==> src/rtl/pc_pkg.sv <==
// Shared definitions for the instruction fetch sequencer.
//   fetch_state_t    : sequencer FSM states
//   PC_STEP          : byte increment between sequential instructions
//   INST_W           : instruction word width
//   RESET_PC_DEFAULT : default reset PC
package pc_pkg;

  typedef enum logic [1:0] {
    IDLE   = 2'd0,
    REQ    = 2'd1,
    HOLD   = 2'd2,
    HALTED = 2'd3
  } fetch_state_t;

  localparam int          PC_STEP          = 4;
  localparam int          INST_W           = 32;
  localparam logic [31:0] RESET_PC_DEFAULT = 32'h0000_0000;

endpackage

==> src/rtl/pc_fetch_sequencer_if.sv <==
// Bundles the fetch sequencer's instruction-memory port, decoder port,
// redirect port and status into one interface.
//   master : the fetch sequencer side
//   slave  : memory / decoder / execute side (the testbench)
interface pc_fetch_sequencer_if #(
  parameter int WIDTH = 32
);
  import pc_pkg::*;

  // instruction memory port
  logic              imem_req;
  logic [WIDTH-1:0]  imem_addr;
  logic              imem_ack;
  logic [INST_W-1:0] imem_rdata;
  // decoder port
  logic              inst_valid;
  logic [INST_W-1:0] inst;
  logic [WIDTH-1:0]  inst_pc;
  logic              inst_ready;
  // redirect from execute
  logic              br_valid;
  logic              br_taken;
  logic [WIDTH-1:0]  br_pc;
  logic [WIDTH-1:0]  br_offset;
  // control / status
  logic              halt;
  logic              misalign;

  modport master (
    output imem_req, imem_addr, inst_valid, inst, inst_pc, misalign,
    input  imem_ack, imem_rdata, inst_ready,
           br_valid, br_taken, br_pc, br_offset, halt
  );

  modport slave (
    input  imem_req, imem_addr, inst_valid, inst, inst_pc, misalign,
    output imem_ack, imem_rdata, inst_ready,
           br_valid, br_taken, br_pc, br_offset, halt
  );

endinterface

==> src/rtl/pc_target_adder.sv <==
// Redirect target computation: taken ? base+offset : base+PC_STEP.
// Purely combinational; sums wrap modulo 2^WIDTH.
//   taken  : select branch offset (1) or fall-through (0)
//   base   : PC of the redirecting instruction
//   offset : signed immediate (two's complement add handles sign)
//   sum    : resulting target
module pc_target_adder
  import pc_pkg::*;
#(
  parameter int WIDTH = 32
) (
  input  logic             taken,
  input  logic [WIDTH-1:0] base,
  input  logic [WIDTH-1:0] offset,
  output logic [WIDTH-1:0] sum
);

  assign sum = taken ? (base + offset) : (base + WIDTH'(PC_STEP));

endmodule

==> src/rtl/pc_fetch_sequencer.sv <==
// Non-pipelined instruction fetch sequencer. Owns the PC, issues one
// req/ack fetch at a time, holds one instruction for the decoder and
// applies execute redirects (immediately, or deferred until the
// outstanding fetch acks).
//   clk  : core clock, rising edge
//   rst  : synchronous active-high reset
//   bus  : pc_fetch_sequencer_if.master (imem, decoder, redirect, halt,
//          misalign)
// Build option PCFETCH_MISALIGN_TRAP_EN: a redirect target with
// bits[1:0]!=0 sets sticky misalign and halts. Without it, target low
// bits are cleared and misalign stays 0.
module pc_fetch_sequencer
  import pc_pkg::*;
#(
  parameter int               WIDTH    = 32,
  parameter logic [WIDTH-1:0] RESET_PC = WIDTH'(RESET_PC_DEFAULT)
) (
  input  logic                  clk,
  input  logic                  rst,
  pc_fetch_sequencer_if.master  bus
);

`ifdef PCFETCH_MISALIGN_TRAP_EN
  localparam bit TRAP_EN = 1'b1;
`else
  localparam bit TRAP_EN = 1'b0;
`endif

  fetch_state_t      state;
  logic [WIDTH-1:0]  pc;
  logic              pend;
  logic [WIDTH-1:0]  pend_tgt;
  logic              req_q;
  logic [WIDTH-1:0]  addr_q;
  logic              ivld_q;
  logic [INST_W-1:0] inst_q;
  logic [WIDTH-1:0]  ipc_q;
  logic              mis_q;

  logic [WIDTH-1:0]  tgt_raw;
  logic [WIDTH-1:0]  tgt;
  logic [WIDTH-1:0]  redir;
  logic [WIDTH-1:0]  pc_inc;
  logic              tgt_mis;
  logic              trap;

  pc_target_adder #(.WIDTH(WIDTH)) u_tgt (
    .taken  (bus.br_taken),
    .base   (bus.br_pc),
    .offset (bus.br_offset),
    .sum    (tgt_raw)
  );

  // Aligned targets are the only ones ever loaded: with the trap on a
  // misaligned target halts instead, so masking is harmless there.
  assign tgt_mis = |tgt_raw[1:0];
  assign tgt     = {tgt_raw[WIDTH-1:2], 2'b00};
  assign trap    = TRAP_EN && bus.br_valid && tgt_mis;
  // A redirect arriving with the ack is newer than any pending one.
  assign redir   = bus.br_valid ? tgt : pend_tgt;
  assign pc_inc  = pc + WIDTH'(PC_STEP);

  always_ff @(posedge clk) begin
    if (rst) begin
      state    <= IDLE;
      pc       <= RESET_PC;
      pend     <= 1'b0;
      pend_tgt <= '0;
      req_q    <= 1'b0;
      addr_q   <= RESET_PC;
      ivld_q   <= 1'b0;
      inst_q   <= '0;
      ipc_q    <= '0;
      mis_q    <= 1'b0;
    end else begin
      case (state)
        IDLE: begin
          state  <= REQ;
          req_q  <= 1'b1;
          addr_q <= pc;
        end
        REQ: begin
          if (trap) begin
            mis_q <= 1'b1;
            pend  <= 1'b0;
            req_q <= 1'b0;
            state <= HALTED;
          end else if (bus.imem_ack) begin
            if (bus.br_valid || pend) begin
              // drop the returned word; re-request at the redirect target
              pc     <= redir;
              addr_q <= redir;
              pend   <= 1'b0;
            end else begin
              inst_q <= bus.imem_rdata;
              ipc_q  <= pc;
              pc     <= pc_inc;
              addr_q <= pc_inc;
              req_q  <= 1'b0;
              ivld_q <= 1'b1;
              state  <= HOLD;
            end
          end else if (bus.br_valid) begin
            // address must stay stable until ack; defer the redirect
            pend     <= 1'b1;
            pend_tgt <= tgt;
          end
        end
        HOLD: begin
          if (trap) begin
            mis_q  <= 1'b1;
            ivld_q <= 1'b0;
            state  <= HALTED;
          end else if (bus.br_valid) begin
            pc     <= tgt;
            addr_q <= tgt;
            ivld_q <= 1'b0;
            if (bus.halt && bus.inst_ready) begin
              state <= HALTED;
            end else begin
              state <= REQ;
              req_q <= 1'b1;
            end
          end else if (bus.inst_ready) begin
            ivld_q <= 1'b0;
            if (bus.halt) begin
              state <= HALTED;
            end else begin
              state  <= REQ;
              req_q  <= 1'b1;
              addr_q <= pc;
            end
          end
        end
        HALTED: begin
          req_q  <= 1'b0;
          ivld_q <= 1'b0;
        end
        default: state <= IDLE;
      endcase
    end
  end

  assign bus.imem_req   = req_q;
  assign bus.imem_addr  = addr_q;
  assign bus.inst_valid = ivld_q;
  assign bus.inst       = inst_q;
  assign bus.inst_pc    = ipc_q;
  assign bus.misalign   = TRAP_EN ? mis_q : 1'b0;

endmodule

==> src/flat_wrapper.sv <==
// flat-port wrapper written by rule: the top's interface ports become plain ports
module pc_fetch_sequencer_flat import pc_pkg::*;
#(
  parameter int               WIDTH    = 32,
  parameter logic [WIDTH-1:0] RESET_PC = WIDTH'(RESET_PC_DEFAULT)
)
  (clk, rst, bus_imem_req, bus_imem_addr, bus_inst_valid, bus_inst, bus_inst_pc, bus_misalign, bus_imem_ack, bus_imem_rdata, bus_inst_ready, bus_br_valid, bus_br_taken, bus_br_pc, bus_br_offset, bus_halt);
  pc_fetch_sequencer_if #(.WIDTH(WIDTH)) bus_i ();
  input  logic clk;
  input  logic rst;
  output wire logic [$bits(bus_i.imem_req)-1:0] bus_imem_req;
  output wire logic [$bits(bus_i.imem_addr)-1:0] bus_imem_addr;
  output wire logic [$bits(bus_i.inst_valid)-1:0] bus_inst_valid;
  output wire logic [$bits(bus_i.inst)-1:0] bus_inst;
  output wire logic [$bits(bus_i.inst_pc)-1:0] bus_inst_pc;
  output wire logic [$bits(bus_i.misalign)-1:0] bus_misalign;
  input wire logic [$bits(bus_i.imem_ack)-1:0] bus_imem_ack;
  input wire logic [$bits(bus_i.imem_rdata)-1:0] bus_imem_rdata;
  input wire logic [$bits(bus_i.inst_ready)-1:0] bus_inst_ready;
  input wire logic [$bits(bus_i.br_valid)-1:0] bus_br_valid;
  input wire logic [$bits(bus_i.br_taken)-1:0] bus_br_taken;
  input wire logic [$bits(bus_i.br_pc)-1:0] bus_br_pc;
  input wire logic [$bits(bus_i.br_offset)-1:0] bus_br_offset;
  input wire logic [$bits(bus_i.halt)-1:0] bus_halt;
  assign bus_imem_req = bus_i.imem_req;
  assign bus_imem_addr = bus_i.imem_addr;
  assign bus_inst_valid = bus_i.inst_valid;
  assign bus_inst = bus_i.inst;
  assign bus_inst_pc = bus_i.inst_pc;
  assign bus_misalign = bus_i.misalign;
  assign bus_i.imem_ack = bus_imem_ack;
  assign bus_i.imem_rdata = bus_imem_rdata;
  assign bus_i.inst_ready = bus_inst_ready;
  assign bus_i.br_valid = bus_br_valid;
  assign bus_i.br_taken = bus_br_taken;
  assign bus_i.br_pc = bus_br_pc;
  assign bus_i.br_offset = bus_br_offset;
  assign bus_i.halt = bus_halt;
  pc_fetch_sequencer #(.WIDTH(WIDTH), .RESET_PC(RESET_PC)) u_core (.clk(clk), .rst(rst), .bus(bus_i));
endmodule
==> config.mk <==
export PLATFORM = asap7
export DESIGN_NAME = pc_fetch_sequencer_flat
export DESIGN_NICKNAME = d
export VERILOG_FILES = /design/src/rtl/pc_pkg.sv /design/src/rtl/pc_fetch_sequencer_if.sv /design/src/rtl/pc_target_adder.sv /design/src/rtl/pc_fetch_sequencer.sv /design/src/flat_wrapper.sv
export SDC_FILE = /design/constraint.sdc
export NUM_CORES = 1
export LEC_CHECK = 0
export BUFFER_PORTS_ARGS = -buffer_cell BUFx2_ASAP7_75t_R
export CORE_ASPECT_RATIO = 1.2
export CORE_UTILIZATION = 59
export CORNER = BC
export DETAILED_ROUTE_END_ITERATION = 8
export PLACE_DENSITY = 0.83
export SLEW_MARGIN = 20
export SYNTH_ARGS = -nofsm -noshare
export SYNTH_HDL_FRONTEND = slang
export SYNTH_HIERARCHICAL = 1
export SYNTH_MINIMUM_KEEP_SIZE = 0
export SYNTH_SLANG_ARGS = --single-unit
==> constraint.sdc <==
# times in ps, capacitances in fF
create_clock -name clk -period 403 [get_ports clk]
set_clock_uncertainty 10 [all_clocks]
set_input_delay 40.3 -clock clk [delete_from_list [all_inputs] [get_ports clk]]
set_output_delay 40.3 -clock clk [all_outputs]
set_load 1 [all_outputs]
==> impl_metrics.yaml, run 1 <==
clock_network:
  worst_setup_hold_path_clk_slew_ps: 13
  clock_latency_ps: 64
  cts_sinks: 165
  cts.path.max_buffers: 2
  cts_root_buffer: "BUFx4"
  tritoncts: "done"
  cts.htree.levels: 4
  numCtsBuffers: 17
  post_cts_resize_count: 0
synthesis:
  postSynthNetCount: 1592
  post_synth_inst_count: 1488
  postSynthAreaPerCell_sq_um: 0.1211
  synthesis.area_sq_um: 180.2
  yosys_warnings: 34
global_route:
  grt_first_pass_wirelength_um: 6708
  globalRouteOverflowTotal: 0
  gr-usage-m4: 0.03148
  number_of_global_route_vias_before_repair: 13360
  busiest_layer: "M2"
  grt_max_degree: 62
  grt.m2_usage: 0.3006
  grt_util_m3: 0.2849
  grtUsageTotal: 0.1337
placed_design:
  place_congestion: 0.5773
  placed_cell_area_sq_um: 191.9
  port_buffers: 200
  hpwl_after_dpl_um: 3167
setup_path:
  worst-endpoint-arrival_ps: 408
  worst_ep_required_time_ps: 442
  setup.reg_to_reg.worst_slack_ps: 35
  crit_slowest_cell: "DFFHQNx1"
  cp.buffers_inverters: 1
  worst-path-max-fanout: 31
  worstSetupEndpointType: "flip-flop"
  critical_path.cell_chain: "NAND2x1 -> NOR2x1 -> BUFx6f -> OR2x2 -> OA211x2 -> AOI211x1"
  worst_setup_path_start_kind: "flip-flop"
  r2r_end: "u_core/pc[7]"
  critical_path.reg2reg.startpoint: "u_core/state[0]"
  worst_path_largest_cell_delay_ps: 73
  worst-setup-path-type: "flip-flop to flip-flop"
  reg2regPathDepth: 6
  cell_class_contributing_the_biggest_share_of_worst_path_delay: "simple AND/OR/NAND/NOR gates"
floorplanning:
  core_area_sq_um: 300.1
  die_x_um: 17.95
  starting_density: 0.6005
  standard_cell_row_count: 70
  io_pins: 202
  die_area_sq_um: 379.6
  die_height_um: 21.14
layout:
  layout-drive-gt1-share: 0.4630
  number_of_diodes: 0
  layout_nets: 1741
  area_delta_synth_final_pct: 10.84
  finalInstanceArea_sq_um: 199.7
  fill_cells: 1578
pwr:
  switchingPower_w: 0.0006144
  power_leakage_nw: 132.7
  p_sw_frac: 0.3148
  power.density_cell_area_nw_per_um2: 9771
  internal-power_w: 0.001337
  p_seq_frac: 0.370
  share_of_power_burned_in_the_clock_network: 0.299
  max-vdd-ir-drop_v: 0.005122
  power_frac_comb: 0.331
timing:
  setup_violation_total_in_the_final_timing_report: 0
  rsz0062_at_grt: "false"
  max_slew_margin: 0.5038
  timing.final.crit_period_ps: 368.4
  maxSlewViolCount: 0
  achievable-frequency_mhz: 2715
  finalSetupTns_ps: 0
  tightest_slew_ps: 158.8
  hold_violations: 0
  final_period_utilization: 0.9141
status:
  run_status: "finished, final reports clean"
detailed_routing:
  detail-route-antenna-nets: 0
  detail_route.wirelength_um: 4357
  detailroute.via_count: 14800
  drc_errors: 0
  route.detailed.vias_per_inst: 8.268
  average_detailed_routed_wire_length_per_instance_um: 2.434
  first_iter_violations: 446
  detailedRoute.firstPassIterationCount: 4
hold_path:
  min-delay-path-class: "primary input to flip-flop"
  worst_hold_startpoint: "bus_imem_rdata[0]"
  holdPathStages: 3
  hold_ep: "u_core/bus.inst[0]"
flow_run:
  cap_viol_max_count: 0
[through the flow]
step	utilization	instances	hold WS [ps]	power, W	setup slack, ps
2_1_floorplan	-	1488	29.02	0.001262	14.26
3_3_place_gp	0.6396	1733	30.30	0.001369	-0.08751
3_5_place_dp	0.6396	1733	30.67	0.001375	-6.550
4_1_cts	0.6649	1787	0.005530	0.001947	46.15
5_1_grt	0.6656	1790	0.1938	0.001995	28.34
6_report	0.6656	1790	2.399	0.001952	34.62
[cell type report]
cell class	count	area [sq um]	share of cell area
clock inverters	9	1.618	0.008103
flip-flops and latches	165	48.11	0.2409
multi-input cells	1039	115.4	0.5776
repair buffers	255	19.20	0.09614
well taps	140	4.082	0.02044
clock buffers	23	4.374	0.02190
tie cells	1	0.04374	0.0002190
inverters	158	6.926	0.03467
[placed cells by master (no fill, tap or decap), drive strengths merged, types with 27 or more instances in the layout]
| master | n |
|---|---|
| NAND2 | 84 |
| AND3 | 43 |
| MAJ | 27 |
| OA211 | 169 |
| OR2 | 28 |
| OA21 | 65 |
| AO21 | 118 |
| OR3 | 97 |
| XOR2 | 67 |
| XNOR2 | 32 |
| DFFHQN | 165 |
| INV | 164 |
| NOR2 | 35 |
| AOI211 | 28 |
| AND2 | 77 |
| BUF | 278 |
[tightest hold or removal path: stages]
cell     delay, ps
BUFx2           10
OR3x1            9
OA211x2         16
[what timing repair did]
action                     in CTS  in global routing
setup buffers                   0                  0
hold endpoints to repair       22                  3
hold buffers                   22                  3
setup endpoints to repair       0                  0
[routing by layer]
layer | wire length [um] | part of all wire | vias to the layer above
M7 | 0 | 0 | -
M6 | 0 | 0 | 0
M5 | 107 | 0.025 | 0
M4 | 590 | 0.14 | 128
M3 | 2196 | 0.50 | 1208
M2 | 1462 | 0.34 | 7895
M1 | - | - | 5569
[flip-flops by register name, summed over array words and instances (netlist names)]
| signal | count |
|---|---|
| u_core/bus.imem_addr | 32 |
| u_core/bus.imem_req | 1 |
| u_core/bus.inst | 32 |
| u_core/bus.inst_pc | 32 |
| u_core/bus.inst_valid | 1 |
| u_core/pc | 32 |
| u_core/pend | 1 |
| u_core/pend_tgt | 32 |
| u_core/state | 2 |
[worst max path at each step]
stage / from / endpoint / depth (start not counted)
after floorplan: bus_br_offset[0] / u_core/bus.imem_addr[20] / 17
after global placement: bus_br_offset[0] / u_core/bus.imem_addr[20] / 18
after detailed placement: bus_br_offset[0] / u_core/bus.imem_addr[20] / 18
after CTS: u_core/state[0] / u_core/pc[28] / 7
after global routing: u_core/state[0] / u_core/pc[28] / 7
final: u_core/state[0] / u_core/pc[7] / 6
[power by group through the flow]
| stage | Clock [W] | Combinational (W) | Sequential [W] |
|---|---|---|---|
| floorplan | 0 | 0.000530 | 0.000732 |
| global placement | 0 | 0.000628 | 0.000741 |
| detailed placement | 0 | 0.000633 | 0.000742 |
| CTS | 0.000585 | 0.000640 | 0.000722 |
| global route | 0.000603 | 0.000667 | 0.000724 |
| finish | 0.000584 | 0.000645 | 0.000723 |
Power figures use the tool's default switching activity.
==> inputs of run 2 (changes only) <==
CELL_PAD_IN_SITES_DETAIL_PLACEMENT = 0   (was default)
CELL_PAD_IN_SITES_GLOBAL_PLACEMENT = 1   (was default)
CORE_UTILIZATION = 46   (was 59)
==> impl_metrics.yaml, run 2 (synthesized netlist as in run 1, its figures left out) <==
timing:
  setup_violation_total_in_the_final_timing_report: 0
  max_slew_margin: 0.4903
  achievable-frequency_mhz: 2790
  hold_violations: 0
  tightest_slew_ps: 163.1
  final_period_utilization: 0.8894
  maxSlewViolCount: 0
  timing.final.crit_period_ps: 358.4
  rsz0062_at_grt: "false"
floorplanning:
  die_x_um: 20.07
  starting_density: 0.4625
  io_pins: 202
  core_area_sq_um: 389.6
  die_height_um: 23.68
  standard_cell_row_count: 80
  die_area_sq_um: 475.2
clock_network:
  post_cts_resize_count: 0
  worst_setup_hold_path_clk_slew_ps: 11
  cts.htree.levels: 4
  tritoncts: "done"
  clock_latency_ps: 61
  numCtsBuffers: 17
  cts.hold.buffers_added: 0
  cts.path.max_buffers: 2
  cts.repair_timing.setup_buffer_count: 0
  cts_root_buffer: "BUFx8"
  cts_sinks: 165
global_route:
  globalRouteOverflowTotal: 0
  grtUsageTotal: 0.1126
  number_of_global_route_vias_before_repair: 12940
  grt_first_pass_wirelength_um: 6919
  grt_max_degree: 74
setup_path:
  worst-path-max-fanout: 3
  setup.reg_to_reg.worst_slack_ps: 66
  crit_slowest_cell: "OA211x2"
  crit_start: "bus_br_offset[0]"
  worst-setup-path-type: "primary input to flip-flop"
  worst-endpoint-arrival_ps: 389
  worst_setup_path_start_kind: "primary input"
  worst_ep_required_time_ps: 434
  critical_path.reg2reg.startpoint: "u_core/state[0]"
  cp.buffers_inverters: 2
  worst_path_largest_cell_delay_ps: 28
  critical_path.cell_chain: "BUFx2 -> AND2x2 -> FAx1 -> INVx1 -> MAJx2 -> OA211x2 -> OA211x2 -> OA21x2 -> AO21x1 -> XOR2x2 -> AO21x1 -> XOR2x2 -> NAND2x1 -> OA21x2 -> OR3x1 -> OA211x2 -> OA211x2 -> AOI211x1"
  cp_common_cell: "OA211x2"
  worstSetupEndpointType: "flip-flop"
  cell_class_contributing_the_biggest_share_of_worst_path_delay: "compound AO/OA/AOI/OAI gates"
layout:
  layout_nets: 1722
  multi_input_comb_area_sq_um: 115.4
  layout.cells.non_filler: 1791
  layout_commonest_cell: "BUFx2"
  fill_cells: 2066
  seqCellArea_sq_um: 48.11
  layout-drive-gt1-share: 0.4568
  number_of_diodes: 0
  layout.cells.most_common_list: "BUFx2 (203), OA211x2 (169), DFFHQNx1 (165)"
  area_delta_synth_final_pct: 11.49
flow_run:
  cap_viol_max_count: 0
hold_path:
  worst_hold_startpoint: "bus_imem_rdata[2]"
  min-delay-path-class: "primary input to flip-flop"
placed_design:
  placed_cells_incl_taps: 1759
  place_congestion: 0.5952
  hpwl_after_dpl_um: 3343
  port_buffers: 200
detailed_routing:
  average_detailed_routed_wire_length_per_instance_um: 2.526
  detailedRoute.firstPassIterationCount: 4
  first_iter_violations: 355
  detailroute.via_count: 14360
  route.detailed.vias_per_inst: 8.020
  detail_route.wirelength_um: 4524
  detail-route-antenna-nets: 0
  drc_errors: 0
pwr:
  max-vdd-ir-drop_v: 0.003483
  power_frac_comb: 0.297
  power_leakage_nw: 134.8
  p_sw_frac: 0.2903
  share_of_power_burned_in_the_clock_network: 0.370
  switchingPower_w: 0.0006299
  design_power_total_w: 0.002170
  p_seq_frac: 0.334
  internal-power_w: 0.001540
  power.density_cell_area_nw_per_um2: 10800
status:
  run_status: "finished, final reports clean"
==> run 2: changes by cell type in the layout (fill, tap and decap cells not counted), moves of 2 or more <==
cell          delta
INVx3            +2
BUFx16f         +16
CKINVDCx6p67     -2
BUFx24           +3
BUFx12           -2
BUFx10          -16
BUFx2           -23
BUFx3            +5
==> run 2: power by group through the flow <==
stage	Sequential, W	Clock [W]	Combinational, W
CTS	0.000724	0.000810	0.000643
global route	0.000726	0.000827	0.000670
finish	0.000724	0.000803	0.000644
global placement	0.000741	0	0.000638
floorplan	0.000732	0	0.000530
detailed placement	0.000741	0	0.000641
==> run 2: cell type report <==
type / instances / share of cell area
clock buffers: 25 / 0.03578
multi-input cells: 1039 / 0.5743
flip-flops and latches: 165 / 0.2395
clock inverters: 7 / 0.003121
inverters: 158 / 0.03447
tie cells: 1 / 0.0002177
well taps: 160 / 0.02322
repair buffers: 236 / 0.08941
==> run 2: metrics by stage <==
stage	TNS, ps	worst slack [ps]	instance area (sq um)	util	hold slack (ps)
global placement	-7.775	-4.871	193.1	0.4956	30.30
detailed placement	-13.03	-6.846	193.1	0.4956	30.03
finish	0	44.59	200.9	0.5157	3.775
floorplan	0	14.26	180.2	-	29.02
global route	0	37.59	200.9	0.5157	2.378
CTS	0	46.80	200.9	0.5157	2.424
==> run 2: path summary, 6_finish.rpt <==
path,to,cells past startpoint
worst max-delay path,u_core/bus.imem_addr[20],18
worst min-delay path,u_core/bus.inst[2],3
worst max register to register,u_core/bus.imem_addr[12],7
worst min register to register,u_core/bus.imem_addr[25],1
==> run 2: worst min-delay path, stage by stage <==
cell and delay (ps):
BUFx2 10, OR3x1 9, OA211x2 16
==> run 2: layer usage <==
| layer | wire, um | global-route usage | vias to the layer above |
|---|---|---|---|
| M4 | 442 | 0.02570 | 108 |
| M2 | 1777 | 0.2633 | 7811 |
| M6 | 4 | 0 | 0 |
| M1 | - | - | 5532 |
| M7 | 0 | 0 | - |
| M3 | 2188 | 0.2288 | 909 |
| M5 | 112 | 0.02972 | 3 |
==> inputs of run 3 (changes only) <==
--- a/config.mk
+++ b/config.mk
@@ -14,5 +14,4 @@
 export DETAILED_ROUTE_END_ITERATION = 8
 export PLACE_DENSITY = 0.83
-export SLEW_MARGIN = 20
 export SYNTH_ARGS = -nofsm -noshare
 export SYNTH_HDL_FRONTEND = slang
==> constraint.sdc (replaced) <==
# times in ps, capacitances in fF
create_clock -name clk -period 403 [get_ports clk]
set_clock_uncertainty 10 [all_clocks]
set_input_delay 80.6 -clock clk [delete_from_list [all_inputs] [get_ports clk]]
set_output_delay 80.6 -clock clk [all_outputs]
set_load 1 [all_outputs]
==> impl_metrics.yaml, run 3 (synthesized netlist as in run 1, its figures left out) <==
floorplanning:
  io_pins: 202
  core_area_sq_um: 389.6
  standard_cell_row_count: 80
  die_area_sq_um: 475.2
  die_x_um: 20.07
  die_height_um: 23.68
  starting_density: 0.4625
detailed_routing:
  detailroute.via_count: 14670
  wirelength_m2_um: 1780
  average_detailed_routed_wire_length_per_instance_um: 2.445
  first_iter_violations: 357
  detailedRoute.firstPassIterationCount: 4
  m4_length_um: 487
  detail-route-antenna-nets: 0
  route.detailed.vias_per_inst: 7.802
  drc_errors: 0
  wl_m3_um: 2234
  detail_route.wirelength_um: 4596
status:
  run_status: "finished, final reports clean"
setup_path:
  reg2regPathDepth: 6
  worst-endpoint-arrival_ps: 422
  setup.reg_to_reg.worst_slack_ps: 77
  worstSetupEndpointType: "flip-flop"
  worst-setup-path-type: "primary input to flip-flop"
  worst_setup_path_start_kind: "primary input"
  crit_start: "bus_br_offset[0]"
  worst-path-max-fanout: 4
  r2r_end: "u_core/bus.imem_req"
  worst_ep_required_time_ps: 434
  worst_setup_path_end: "u_core/bus.imem_addr[22]"
  critical_path.reg2reg.startpoint: "u_core/state[1]"
timing:
  hold_violations: 0
  max_slew_margin: 0.5169
  setup_violation_total_in_the_final_timing_report: 0
  rsz0062_at_grt: "false"
  maxSlewViolCount: 0
  achievable-frequency_mhz: 2558
  setup_slack_ps: 12.00
  timing.final.crit_period_ps: 391.0
  tightest_slew_ps: 154.6
  final_period_utilization: 0.9702
  holdWs_ps: 30.68
pwr:
  power.density_cell_area_nw_per_um2: 10710
  share_of_power_burned_in_the_clock_network: 0.374
  p_sw_frac: 0.2924
  power_frac_comb: 0.303
  switchingPower_w: 0.0006556
  p_seq_frac: 0.323
  internal-power_w: 0.001586
  max-vdd-ir-drop_v: 0.004846
  power_leakage_nw: 141.6
clock_network:
  cts_root_buffer: "BUFx8"
  tritoncts: "done"
  clock_latency_ps: 60
  cts.htree.levels: 4
  worst_setup_hold_path_clk_slew_ps: 11
  post_cts_resize_count: 0
  numCtsBuffers: 17
  cts.repair_timing.setup_buffer_count: 0
  cts.path.max_buffers: 2
  cts_sinks: 165
  cts.hold.buffers_added: 0
layout:
  number_of_diodes: 0
  layout_nets: 1811
  multi_input_comb_area_sq_um: 115.4
  layout_commonest_cell: "BUFx2"
  layout.cells.most_common_list: "BUFx2 (200), OA211x2 (169), DFFHQNx1 (165)"
  seqCellArea_sq_um: 48.11
  area_delta_synth_final_pct: 16.17
  layout-drive-gt1-share: 0.4849
  fill_cells: 2091
hold_path:
  min-delay-path-class: "flip-flop to flip-flop"
placed_design:
  place_congestion: 0.6123
  port_buffers: 200
  pre_cts_ws_ps: -39.78
  hpwl_after_dpl_um: 3444
global_route:
  grt_max_degree: 68
  number_of_global_route_vias_before_repair: 13230
  grtUsageTotal: 0.1147
  grt_first_pass_wirelength_um: 7054
  globalRouteOverflowTotal: 0
flow_run:
  cap_viol_max_count: 0
==> run 3: cell types whose count changed in the layout (fill, tap and decap cells not counted), sizes merged <==
cell / before / now
BUF: 261 / 348
INV: 165 / 167
==> run 3: how the worst min path moves through the flow <==
stage	from	cells past startpoint	endpoint
3_5_place_dp	u_core/bus.imem_addr[7]	1	u_core/bus.imem_addr[7]
4_1_cts	u_core/bus.imem_addr[7]	1	u_core/bus.imem_addr[7]
3_3_place_gp	u_core/bus.imem_addr[1]	1	u_core/bus.imem_addr[1]
5_1_grt	u_core/bus.imem_addr[5]	1	u_core/bus.imem_addr[5]
6_report	u_core/bus.imem_addr[25]	1	u_core/bus.imem_addr[25]
2_1_floorplan	u_core/bus.imem_addr[10]	1	u_core/bus.imem_addr[10]
==> run 3: area by class of cell <==
| type | count | area share |
|---|---|---|
| multi-input combinational | 1039 | 0.5514 |
| timing repair buffer | 325 | 0.1241 |
| tie | 1 | 0.0002090 |
| sequential | 165 | 0.2299 |
| tap | 160 | 0.02229 |
| inverter | 158 | 0.03308 |
| clock buffer | 23 | 0.03483 |
| clock inverter | 9 | 0.004179 |
==> run 3: routing by layer <==
layer  track usage  part of all wire
M5         0.02238             0.020
M7               0                 0
M2          0.2706              0.39
M3          0.2347              0.49
M4         0.02856              0.11
M6               0                 0
==> run 3: power groups by stage <==
stage / sequential (W) / combinational (W) / clock [W]
after floorplan: 0.000732 / 0.000530 / 0
after global placement: 0.000741 / 0.000674 / 0
after detailed placement: 0.000742 / 0.000678 / 0
after CTS: 0.000724 / 0.000679 / 0.000841
after global routing: 0.000726 / 0.000707 / 0.000861
final: 0.000724 / 0.000680 / 0.000838
==> run 3: worst max-delay path, stage by stage <==
cell,delay [ps]
BUFx2,12
AND2x4,15
FAx1,19
INVx1,11
MAJx2,22
OA211x2,25
OA21x2,23
OR2x2,19
AO221x1,21
XOR2x2,24
AO21x1,14
XOR2x2,25
NAND2x1,8
OA21x2,18
OR3x1,19
OA211x2,25
OA211x2,28
AOI211x1,11
==> run 3: per-stage QoR <==
step / utilization / cell area [sq um] / TNS [ps] / cells / total power (W)
2_1_floorplan: - / 180.4 / -51.67 / 1488 / 0.001262
3_3_place_gp: 0.5164 / 201.2 / -374.1 / 1848 / 0.001416
3_5_place_dp: 0.5164 / 201.2 / -407.7 / 1848 / 0.001419
4_1_cts: 0.5373 / 209.3 / 0 / 1880 / 0.002245
5_1_grt: 0.5373 / 209.3 / 0 / 1880 / 0.002294
6_report: 0.5373 / 209.3 / 0 / 1880 / 0.002242
